===== config.mk =====
export PLATFORM = asap7
export DESIGN_NAME = bitstream_fetch_ctrl
export DESIGN_NICKNAME = d
export VERILOG_FILES = /design/src/rtl/bitstream_fetch_ctrl.sv
export SDC_FILE = /design/constraint.sdc
export NUM_CORES = 1
export LEC_CHECK = 0
export ABC_AREA = 1
export BUFFER_PORTS_ARGS = -buffer_cell BUFx2_ASAP7_75t_R
export CELL_PAD_IN_SITES_DETAIL_PLACEMENT = 1
export CELL_PAD_IN_SITES_GLOBAL_PLACEMENT = 1
export CORE_UTILIZATION = 35
export CORNER = WC
export CTS_CLUSTER_SIZE = 12
export DETAILED_ROUTE_END_ITERATION = 16
export GPL_TIMING_DRIVEN = 0
export PLACE_DENSITY_LB_ADDON = 0.1
export SLEW_MARGIN = 20
export SYNTH_ARGS = -nofsm -noshare
export SYNTH_HDL_FRONTEND = slang
export SYNTH_SLANG_ARGS = --single-unit

===== constraint.sdc =====
# times in ps, capacitances in fF
create_clock -name clk -period 1380 [get_ports clk]
set_clock_uncertainty 15 [all_clocks]
set_input_delay 138 -clock clk [delete_from_list [all_inputs] [get_ports clk]]
set_output_delay 138 -clock clk [all_outputs]
set_load 5 [all_outputs]

===== src/rtl/bitstream_fetch_ctrl.sv =====
// Refill controller for the parser bit window: fetches 32-bit stream words into a ring
// indexed by word address and presents a registered 32-bit MSB-first window at pc.
module bitstream_fetch_ctrl #(
  parameter int BUF_WORDS = 4,
  parameter int ADDR_W    = 24
) (
  input  logic                         clk,
  input  logic                         reset_n,
  input  logic [31:0]                  pc,
  output logic                         mem_req,
  output logic [ADDR_W-1:0]            mem_addr,
  input  logic                         mem_ack,
  input  logic [31:0]                  mem_rdata,
  output logic [31:0]                  bits_window,
  output logic                         window_valid,
  output logic                         parser_stall,
  output logic [$clog2(BUF_WORDS):0]   fill_level,
  output logic [1:0]                   state_dbg
);

  localparam int CNT_W = $clog2(BUF_WORDS) + 1;
  localparam int PTR_W = $clog2(BUF_WORDS);

  localparam logic [1:0] S_IDLE      = 2'd0;
  localparam logic [1:0] S_REQ       = 2'd1;
  localparam logic [1:0] S_REQ_STALE = 2'd2;

  // Handshake: mem_req stays high with mem_addr frozen until the cycle mem_ack is
  // sampled high at a rising edge; mem_rdata is taken in that same cycle.

  logic [1:0]        state, state_n;
  logic [26:0]       base_word;
  logic [CNT_W-1:0]  count;
  logic [31:0]       ring [BUF_WORDS];

  logic [26:0]       pw;
  logic [4:0]        pb;
  logic [26:0]       fetch_word;
  logic              in_range;
  logic              take;
  logic [CNT_W-1:0]  count_post;
  logic [PTR_W-1:0]  tail_idx, idx0, idx1;
  logic [31:0]       word0, word1, win_next;
  logic              win_ok;
  logic              req_n;
  logic [ADDR_W-1:0] addr_n;

  assign pw         = pc[31:5];
  assign pb         = pc[4:0];
  assign fetch_word = base_word + 27'(count);
  assign in_range   = (pw >= base_word) && (pw <= fetch_word);
  // A flush in REQ discards the data arriving in the same cycle.
  assign take       = (state == S_REQ) && mem_ack && in_range;
  assign count_post = in_range ? (CNT_W'(fetch_word - pw) + CNT_W'(take)) : '0;

  // Eviction leaves fetch_word unchanged, so the tail slot is the pre-update one.
  assign tail_idx = fetch_word[PTR_W-1:0];
  assign idx0     = pw[PTR_W-1:0];
  assign idx1     = idx0 + PTR_W'(1);
  assign word0    = (take && (tail_idx == idx0)) ? mem_rdata : ring[idx0];
  assign word1    = (take && (tail_idx == idx1)) ? mem_rdata : ring[idx1];
  assign win_ok   = count_post >= CNT_W'(2);
  assign win_next = (word0 << pb) | (word1 >> (6'd32 - {1'b0, pb}));

  always_comb begin
    state_n = state;
    req_n   = mem_req;
    addr_n  = mem_addr;
    case (state)
      S_IDLE: begin
        if (count_post < CNT_W'(BUF_WORDS)) begin
          state_n = S_REQ;
          req_n   = 1'b1;
          addr_n  = ADDR_W'(pw + 27'(count_post));
        end
      end
      S_REQ, S_REQ_STALE: begin
        if (mem_ack) begin
          if (count_post < CNT_W'(BUF_WORDS)) begin
            state_n = S_REQ;
            req_n   = 1'b1;
            addr_n  = ADDR_W'(pw + 27'(count_post));
          end else begin
            state_n = S_IDLE;
            req_n   = 1'b0;
          end
        end else if (!in_range) begin
          state_n = S_REQ_STALE;
        end
      end
      default: begin
        state_n = S_IDLE;
        req_n   = 1'b0;
      end
    endcase
  end

  always_ff @(posedge clk or negedge reset_n) begin
    if (!reset_n) begin
      state        <= S_IDLE;
      base_word    <= '0;
      count        <= '0;
      mem_req      <= 1'b0;
      mem_addr     <= '0;
      bits_window  <= '0;
      window_valid <= 1'b0;
    end else begin
      state     <= state_n;
      base_word <= pw;
      count     <= count_post;
      mem_req   <= req_n;
      mem_addr  <= addr_n;
      window_valid <= win_ok;
      if (win_ok) bits_window <= win_next;
    end
  end

  always_ff @(posedge clk) begin
    if (take) ring[tail_idx] <= mem_rdata;
  end

  assign parser_stall = ~window_valid;
  assign fill_level   = count;
  assign state_dbg    = state;

endmodule

==> flow_summary.ini, run 1 <==
[die]
floorplan.initialDensity_pct = 35.4
die_w_um = 30.4
core_area_um2 = 796
die_h_um = 30.4
placementRows = 104
io-pin-count = 131
dieArea_um2 = 923

[worst_setup_path]
crit_arrival_ps = 1379
crit_fanout = 10
crit_type = flip-flop to flip-flop
slowest_delay_ps = 102
slowest_stage = DFFASRHQNx1
cp_common_cell = NAND2x1
cp-end-kind = flip-flop
required_ps = 1457
critical_path.startpoint_type = flip-flop

[timing]
slew_headroom_pct = 42.5
tightest_slew_ps = 184
rsz0062_at_grt = no
worst_slack_ps = 77.5
setup_viol = 0
fmax_mhz = 768
finalHoldViolCount = 0
slew_violations = 0
period_minus_slack_ps = 1302
period_share_pct = 94.4

[power_and_ir_drop]
p_leak_nw = 3090
power_frac_seq_pct = 33.3
p_int_uw = 558
switching_share_pct = 40.6
powerDensity_nw_per_um2 = 3010
p_clk_share_pct = 15.9
p_comb_share_pct = 50.7
switchingPower_uw = 383
peakVddDrop_uv = 1110

[cts]
insertion_delay_ps = 133
h-tree-depth = 1
path_clk_slew_ps = 18
cts_buffers = 22
clock_sinks = 218
cts_root_buf = BUFx8
clk_path_buf_depth = 3
cts_tree = done

[global_routing]
grt_use_m4_pct = 2.17
grt_usage_pct = 11.6
grt_first_pass_wirelength_um = 13100
first_global_vias = 20800
m2_usage_pct = 29.9
overflow = 0
grt_max_degree = 38
m3_usage_pct = 22.6
busiest_layer = M2

[detailed_routing]
m4RoutedLength_um = 668
drtPass1Iterations = 4
wl_m2_um = 4030
routed_wl_um = 9080
dr_total_vias = 23100
drcViolationCount = 0
avgRoutedWirePerCell_um = 3.01
drt_first_iter_violations = 351
vias_per_cell = 7.64
wl_m3_um = 4220
drt.antenna.violating_nets = 0

[placed_design]
dp_hpwl_um = 7450
place_congestion = 0.604
dp.cells = 2954
portBuffers = 127
pre_cts_slack_ps = -17.1

[layout]
n_fill_cell = 5207
stdcell_count = 3018
synthToLayoutAreaGrowth_pct = 11.3
final_common_cell = AO21x1
nNetsFinal = 2817
final_layout_size_suffix_gt1_share_pct = 23.6
mostFrequentLayoutCells = AO21x1, NOR2x1, BUFx2, AOI21x1, NAND2x1
diodes = 0

[run]
cap_viol_max_count = 0

[outcome]
outcome = finished clean

[logic_synthesis]
yosysTopAreaCellShare_pct = 13.3
synthTopCellsByArea = AO21x1, DFFHQNx1, DFFASRHQNx1
syn-cell-area_um2 = 282
postSynthCellCount = 2475
ys_warn_count = 1
ys_types = 45
ys_ff_latch = 218
synth_top_cell_by_area = AO21x1
synth-seq-area-share_pct = 25.3
syn_avg_cell_area_um2 = 0.114

[hold_path]
hp-class = input port to flip-flop
per-stage QoR:
| step | area (um^2) | hold slack [ps] | power (mW) | utilization [%] | TNS [ps] |
|---|---|---|---|---|---|
| 6_report | 314 | 9.13 | 0.944 | 39.4 | 0 |
| 5_1_grt | 314 | 0.528 | 0.981 | 39.4 | 0 |
| 4_1_cts | 313 | 1.50 | 0.947 | 39.3 | 0 |
| 3_5_place_dp | 303 | 68.7 | 0.796 | 38.1 | -33.1 |
| 3_3_place_gp | 303 | 67.9 | 0.790 | 38.0 | -2.43 |
| 2_1_floorplan | 286 | 64.1 | 0.699 | - | 0 |
kinds of logic (layout without fill, tap and decap cells):
group / after synthesis / count (layout) / synth area share (%)
compound gates: 979 / 979 / 36.1
xor+xnor: 40 / 40 / 2.28
fa+ha+maj: 6 / 6 / 0.331
buf+inv: 389 / 582 / 8.02
flops: 218 / 218 / 25.3
other cells: 1 / 90 / 0.0155
simple gates: 842 / 842 / 27.9
routing by layer:
metal  vias up  share of wire, %
M1        8706                 -
M2       13200                44
M3        1027                47
M4         111               7.4
M5           0               1.7
M6           0                 0
M7           -                 0
final timing paths:
kind / endpoint / cells after the start / slack (ps) / startpoint
worst max-delay path: bits_window[28] / 30 / 78 / base_word[0]
min in group asynchronous: fill_level[2] / 2 / 26 / reset_n
worst min register to register: mem_addr[0] / 1 / 68 / mem_addr[0]
worst min-delay path: base_word[21] / 1 / 9 / pc[26]
max in group asynchronous: bits_window[10] / 4 / 1152 / reset_n
worst max register to register: bits_window[28] / 30 / 78 / base_word[0]
worst max-delay path, delay by kind of cell, from the launching register on:
family	cells	cell delay (ps)
simple gates	17	627
compound gates	9	328
buf+inv	3	124
flops	1	102
fa+ha+maj	1	48
flip-flops by register name (all words and copies together), names as in the netlist:
signal	count
ring	128
state_dbg	2
mem_req	1
fill_level	3
base_word	27
bits_window	32
mem_addr	24
window_valid	1
cell usage after synthesis (all sizes together):
| library cell | n |
|---|---|
| AND4 | 9 |
| NAND2 | 224 |
| OA21 | 78 |
| AO31 | 1 |
| XNOR2 | 4 |
| AOI21 | 245 |
| AOI22 | 7 |
| TIEHI | 1 |
| OR3 | 21 |
| AND5 | 8 |
| NAND3 | 29 |
| OAI21 | 182 |
| OAI22 | 7 |
| XOR2 | 36 |
| DFFHQN | 128 |
| AND2 | 123 |
| OR4 | 2 |
| MAJ | 4 |
| DFFASRHQN | 90 |
| OA211 | 6 |
| AO21 | 429 |
| BUF | 164 |
| AO32 | 4 |
| AND3 | 59 |
| AOI211 | 5 |
| AOI221 | 2 |
| NOR3 | 21 |
| INV | 225 |
| OA22 | 2 |
| FA | 2 |
| AO221 | 4 |
| AO22 | 7 |
| OR2 | 20 |
| NOR2 | 326 |
power groups by stage:
stage	Clock [mW]	Sequential, mW	Combinational, mW
6_report	0.150	0.315	0.479
3_3_place_gp	0	0.317	0.473
4_1_cts	0.152	0.315	0.480
5_1_grt	0.158	0.319	0.504
3_5_place_dp	0	0.318	0.478
2_1_floorplan	0	0.309	0.390
cell type report:
class	instances	area, um^2	share of cell area, %
clock inverter	1	0.321	0.102
timing repair buffer	160	12.3	3.92
sequential	218	71.4	22.8
inverter	225	10.0	3.19
tap	261	7.61	2.43
buffer	164	12.6	4.01
clock buffer	32	7.64	2.44
multi-input combinational	1867	188	59.9
tie	90	3.94	1.25
timing repair:
action                                  4_1_cts  5_1_grt
hold buffers                                 21        1
hold endpoints to repair                     28        1
setup buffers                                 1        8
gates resized for setup                       0        1
pin swaps                                     1        2
endpoints found under the setup margin        3       22
gates cloned                                  0        0
Power figures use the tool's default switching activity.
==> inputs of run 2 (changes only) <==
Settings changed: CORE_UTILIZATION 35 to 45.
==> flow_summary.ini, run 2 (synthesized netlist as in run 1, its figures left out) <==
[worst_setup_path]
slowest_delay_ps = 121
crit_arrival_ps = 1395
required_ps = 1464
crit_fanout = 5
worstReg2RegStart = base_word[0]
cp_top_family = simple AND/OR/NAND/NOR gates
slowest_stage = FAx1
r2r_slack_ps = 69
ff2ff_path_depth = 29
rr_endpoint = mem_addr[10]
crit_type = flip-flop to flip-flop
critPathBufInv = 4
cp-end-kind = flip-flop
critical_path.startpoint_type = flip-flop

[detailed_routing]
avgRoutedWirePerCell_um = 2.89
vias_per_cell = 7.78
drcViolationCount = 0
dr_total_vias = 22900
drtPass1Iterations = 4
drt.antenna.violating_nets = 0
drt_first_iter_violations = 370
routed_wl_um = 8500

[outcome]
outcome = finished clean

[hold_path]
hp-class = input port to flip-flop
hold_end = base_word[11]
hp-start = pc[16]
min_path_cells = 1

[power_and_ir_drop]
p_leak_nw = 3100
power_uw = 941
powerDensity_nw_per_um2 = 3020
peakVddDrop_uv = 1000

[cts]
cts_buffers = 22
clock_sinks = 218
path_clk_slew_ps = 21
insertion_delay_ps = 133
clk_path_buf_depth = 3
cts_root_buf = BUFx8
cts_tree = done
h-tree-depth = 1

[run]
cap_viol_max_count = 0

[timing]
rsz0062_at_grt = yes
slew_violations = 0
finalHoldViolCount = 0
period_minus_slack_ps = 1311
slew_headroom_pct = 44.3
period_share_pct = 95.0
setup_viol = 0
tightest_slew_ps = 178
fmax_mhz = 763

[layout]
final_layout_size_suffix_gt1_share_pct = 23.7
reg_top3 = ring x128, bits_window x32, base_word x27
largest_register = ring
diodes = 0
nNetsFinal = 2819
final_common_cell = AO21x1
stdcell_count = 2943
largest_reg_flops = 128
synthToLayoutAreaGrowth_pct = 10.5
mostFrequentLayoutCells = AO21x1, NOR2x1, BUFx2, AOI21x1, NAND2x1

[die]
core_area_um2 = 620
dieArea_um2 = 730
placementRows = 92
io-pin-count = 131
floorplan.initialDensity_pct = 45.5
die_h_um = 27.0
die_w_um = 27.0

[global_routing]
grt_use_m4_pct = 2.79
m2_usage_pct = 34.1
grt_max_degree = 39
grt_first_pass_wirelength_um = 12500
m3_usage_pct = 27.6
overflow = 0
grt_usage_pct = 13.7
first_global_vias = 21000
busiest_layer = M2

[placed_design]
dp.cells = 2877
place_congestion = 0.626
dp_hpwl_um = 6920
portBuffers = 127
## run 2: changes by cell type in the layout (fill, tap and decap cells not counted), sizes merged
| cell | delta |
|---|---|
| BUF | +2 |
| CKINVDC | -1 |
| INV | +1 |
## run 2: what timing repair did
action,CTS,global route
setup buffers,2,8
gates resized for setup,0,2
pin swaps,1,2
hold endpoints to repair,37,4
hold buffers,19,4
setup endpoints to repair,5,21
## run 2: worst register-to-register path: cells and delay by family (launching register included)
kind | cells | stage delay (ps)
buf+inv | 4 | 146
flops | 1 | 110
simple gates | 13 | 489
compound gates | 10 | 324
fa+ha+maj | 2 | 193
## run 2: report_power, final
| part | internal [mW] | total [mW] | switching, mW |
|---|---|---|---|
| clock network | 0.0899 | 0.149 | 0.0593 |
| logic | 0.210 | 0.476 | 0.264 |
| registers | 0.259 | 0.315 | 0.0559 |
| total | 0.559 | 0.941 | 0.379 |
## run 2: through the flow
stage          area (um^2)  hold slack (ps)  setup TNS, ps  utilization [%]  setup WS (ps)
2_1_floorplan          286             64.1              0                -            164
4_1_cts                310            0.179              0             50.1           2.28
6_report               311             7.65              0             50.3           68.9
5_1_grt                311           0.0980          -6.40             50.3          -6.40
3_3_place_gp           300             67.7          -1.82             48.5          -1.82
3_5_place_dp           301             68.8          -87.8             48.6          -31.9
## run 2: metal layers
metal	share of wire [%]	routed length, um	up-vias
M4	9.5	809	116
M3	48	4040	1202
M5	2.0	174	0
M2	41	3480	12900
M1	-	-	8709
M6	0	0	0
M7	0	0	-
## run 2: layout make-up
class | instances | area, um^2
buffer | 164 | 12.6
inverter | 225 | 10.0
timing repair buffer | 162 | 12.4
sequential | 218 | 71.4
tie | 90 | 3.94
multi-input combinational | 1867 | 188
tap | 184 | 5.37
fill | 4543 | 308
clock inverter | 1 | 0.117
clock buffer | 32 | 7.68
## run 2: worst max-delay path by stage
stage / end / from / cells after the start / slack (ps)
final: mem_addr[10] / base_word[0] / 29 / 69
after global routing: mem_addr[10] / base_word[0] / 29 / -6
after global placement: mem_addr[18] / base_word[0] / 27 / -2
after detailed placement: mem_addr[18] / base_word[0] / 27 / -32
after floorplan: mem_addr[18] / base_word[0] / 27 / 164
after CTS: mem_addr[10] / base_word[0] / 29 / 2
==> inputs of run 3 (changes only) <==
Settings changed: CORE_UTILIZATION 45 to 49.
==> flow_summary.ini, run 3 (synthesized netlist as in run 1, its figures left out) <==
[worst_setup_path]
required_ps = 1467
r2r_slack_ps = 58
critical_path.startpoint_type = flip-flop
crit_type = flip-flop to flip-flop
cp_common_cell = NAND2x1
cp-end-kind = flip-flop
crit_arrival_ps = 1410
crit_fanout = 9
slowest_stage = DFFASRHQNx1
worstReg2RegStart = base_word[0]
rr_endpoint = mem_addr[10]
ff2ff_path_depth = 29
slowest_delay_ps = 102

[layout]
final_layout_size_suffix_gt1_share_pct = 23.8
nNetsFinal = 2823
synthToLayoutAreaGrowth_pct = 10.6
reg_top3 = ring x128, bits_window x32, base_word x27
largest_register = ring
largest_reg_flops = 128
diodes = 0
stdcell_count = 2939
final_common_cell = AO21x1
mostFrequentLayoutCells = AO21x1, NOR2x1, BUFx2, AOI21x1, NAND2x1

[die]
die_w_um = 26.0
io-pin-count = 131
placementRows = 88
floorplan.initialDensity_pct = 49.6
core_area_um2 = 568
die_h_um = 26.0
dieArea_um2 = 675

[timing]
finalHoldViolCount = 0
tightest_slew_ps = 178
slew_violations = 0
slew_headroom_pct = 44.3
period_minus_slack_ps = 1322
fmax_mhz = 756
period_share_pct = 95.8
timing.hold.ws_ps = 11.1
setup_viol = 0

[global_routing]
first_global_vias = 21400
overflow = 0
grt_first_pass_wirelength_um = 12500
grt_usage_pct = 14.7
grt_max_degree = 39

[cts]
cts_root_buf = BUFx8
cts_buffers = 22
insertion_delay_ps = 140
clk_path_buf_depth = 3
path_clk_slew_ps = 18
cts_tree = done
clock_sinks = 218
h-tree-depth = 1

[run]
cap_viol_max_count = 0

[placed_design]
portBuffers = 127
dp.cells = 2869
place_congestion = 0.607
dp_hpwl_um = 6840

[hold_path]
hp-class = input port to asynchronous set/reset pin

[detailed_routing]
drt_first_iter_violations = 273
avgRoutedWirePerCell_um = 2.84
routed_wl_um = 8340
vias_per_cell = 7.89
drtPass1Iterations = 4
drt.antenna.violating_nets = 0
dr_total_vias = 23200
drcViolationCount = 0

[power_and_ir_drop]
p_leak_nw = 3100
peakVddDrop_uv = 1010
powerDensity_nw_per_um2 = 3020

[outcome]
outcome = finished clean
==> run 3: report_power, final <==
group	internal, mW	switching, mW
clock network	0.0871	0.0622
logic	0.210	0.264
registers	0.259	0.0556
==> run 3: repair_timing <==
item                       CTS  global route
setup buffers                1             8
hold buffers                27             1
hold endpoints to repair    45             1
pin swaps                    2             5
setup endpoints to repair    6            24
resized for setup            0             2
==> run 3: worst max-delay path by stage <==
stage,start,to,slack (ps),depth (start not counted)
after floorplan,base_word[0],mem_addr[18],164,27
after global placement,base_word[0],mem_addr[18],-9,27
after detailed placement,base_word[0],mem_addr[18],-31,27
after CTS,base_word[0],mem_addr[10],0.4,29
after global routing,base_word[0],mem_addr[10],-0.2,29
final,base_word[0],mem_addr[10],58,29
==> run 3: critical path: cells and delay by family (launching register included) <==
| family | cells | cell delay (ps) |
|---|---|---|
| adders and majority gates | 2 | 120 |
| DFF | 1 | 102 |
| and+or+nand+nor | 16 | 610 |
| AOI/OAI and AO/OA | 7 | 283 |
| buffers and inverters | 4 | 142 |
==> run 3: final cells by class <==
| cell class | instances | area [um^2] |
|---|---|---|
| Fill cell | 4375 | 257 |
| Multi-Input combinational cell | 1867 | 188 |
| Sequential cell | 218 | 71.4 |
| Timing Repair Buffer | 166 | 12.7 |
| Buffer | 164 | 12.6 |
| Inverter | 225 | 10.0 |
| Clock buffer | 31 | 7.28 |
| Tap cell | 176 | 5.13 |
| Tie cell | 90 | 3.94 |
| Clock inverter | 2 | 0.875 |
==> run 3: through the flow <==
stage | setup WS, ps | total power [mW] | util [%] | setup TNS, ps | cell area, um^2
global route | -0.180 | 0.974 | 54.9 | -0.180 | 312
detailed placement | -31.1 | 0.790 | 52.9 | -91.9 | 301
finish | 57.9 | 0.941 | 54.9 | 0 | 312
floorplan | 164 | 0.699 | - | 0 | 286
CTS | 0.402 | 0.940 | 54.7 | 0 | 311
global placement | -8.93 | 0.782 | 52.8 | -16.9 | 300
==> run 3: per-layer routing <==
layer  part of all wire, %  wire (um)  up-vias  GRT usage (%)
M6                       0          0        0              0
M3                      48       4020     1293           29.9
M7                       0          0        -              0
M1                       -          -     8717              -
M2                      39       3290    13100           36.5
M4                      10        844      112           2.71
M5                     2.3        195        0           2.32
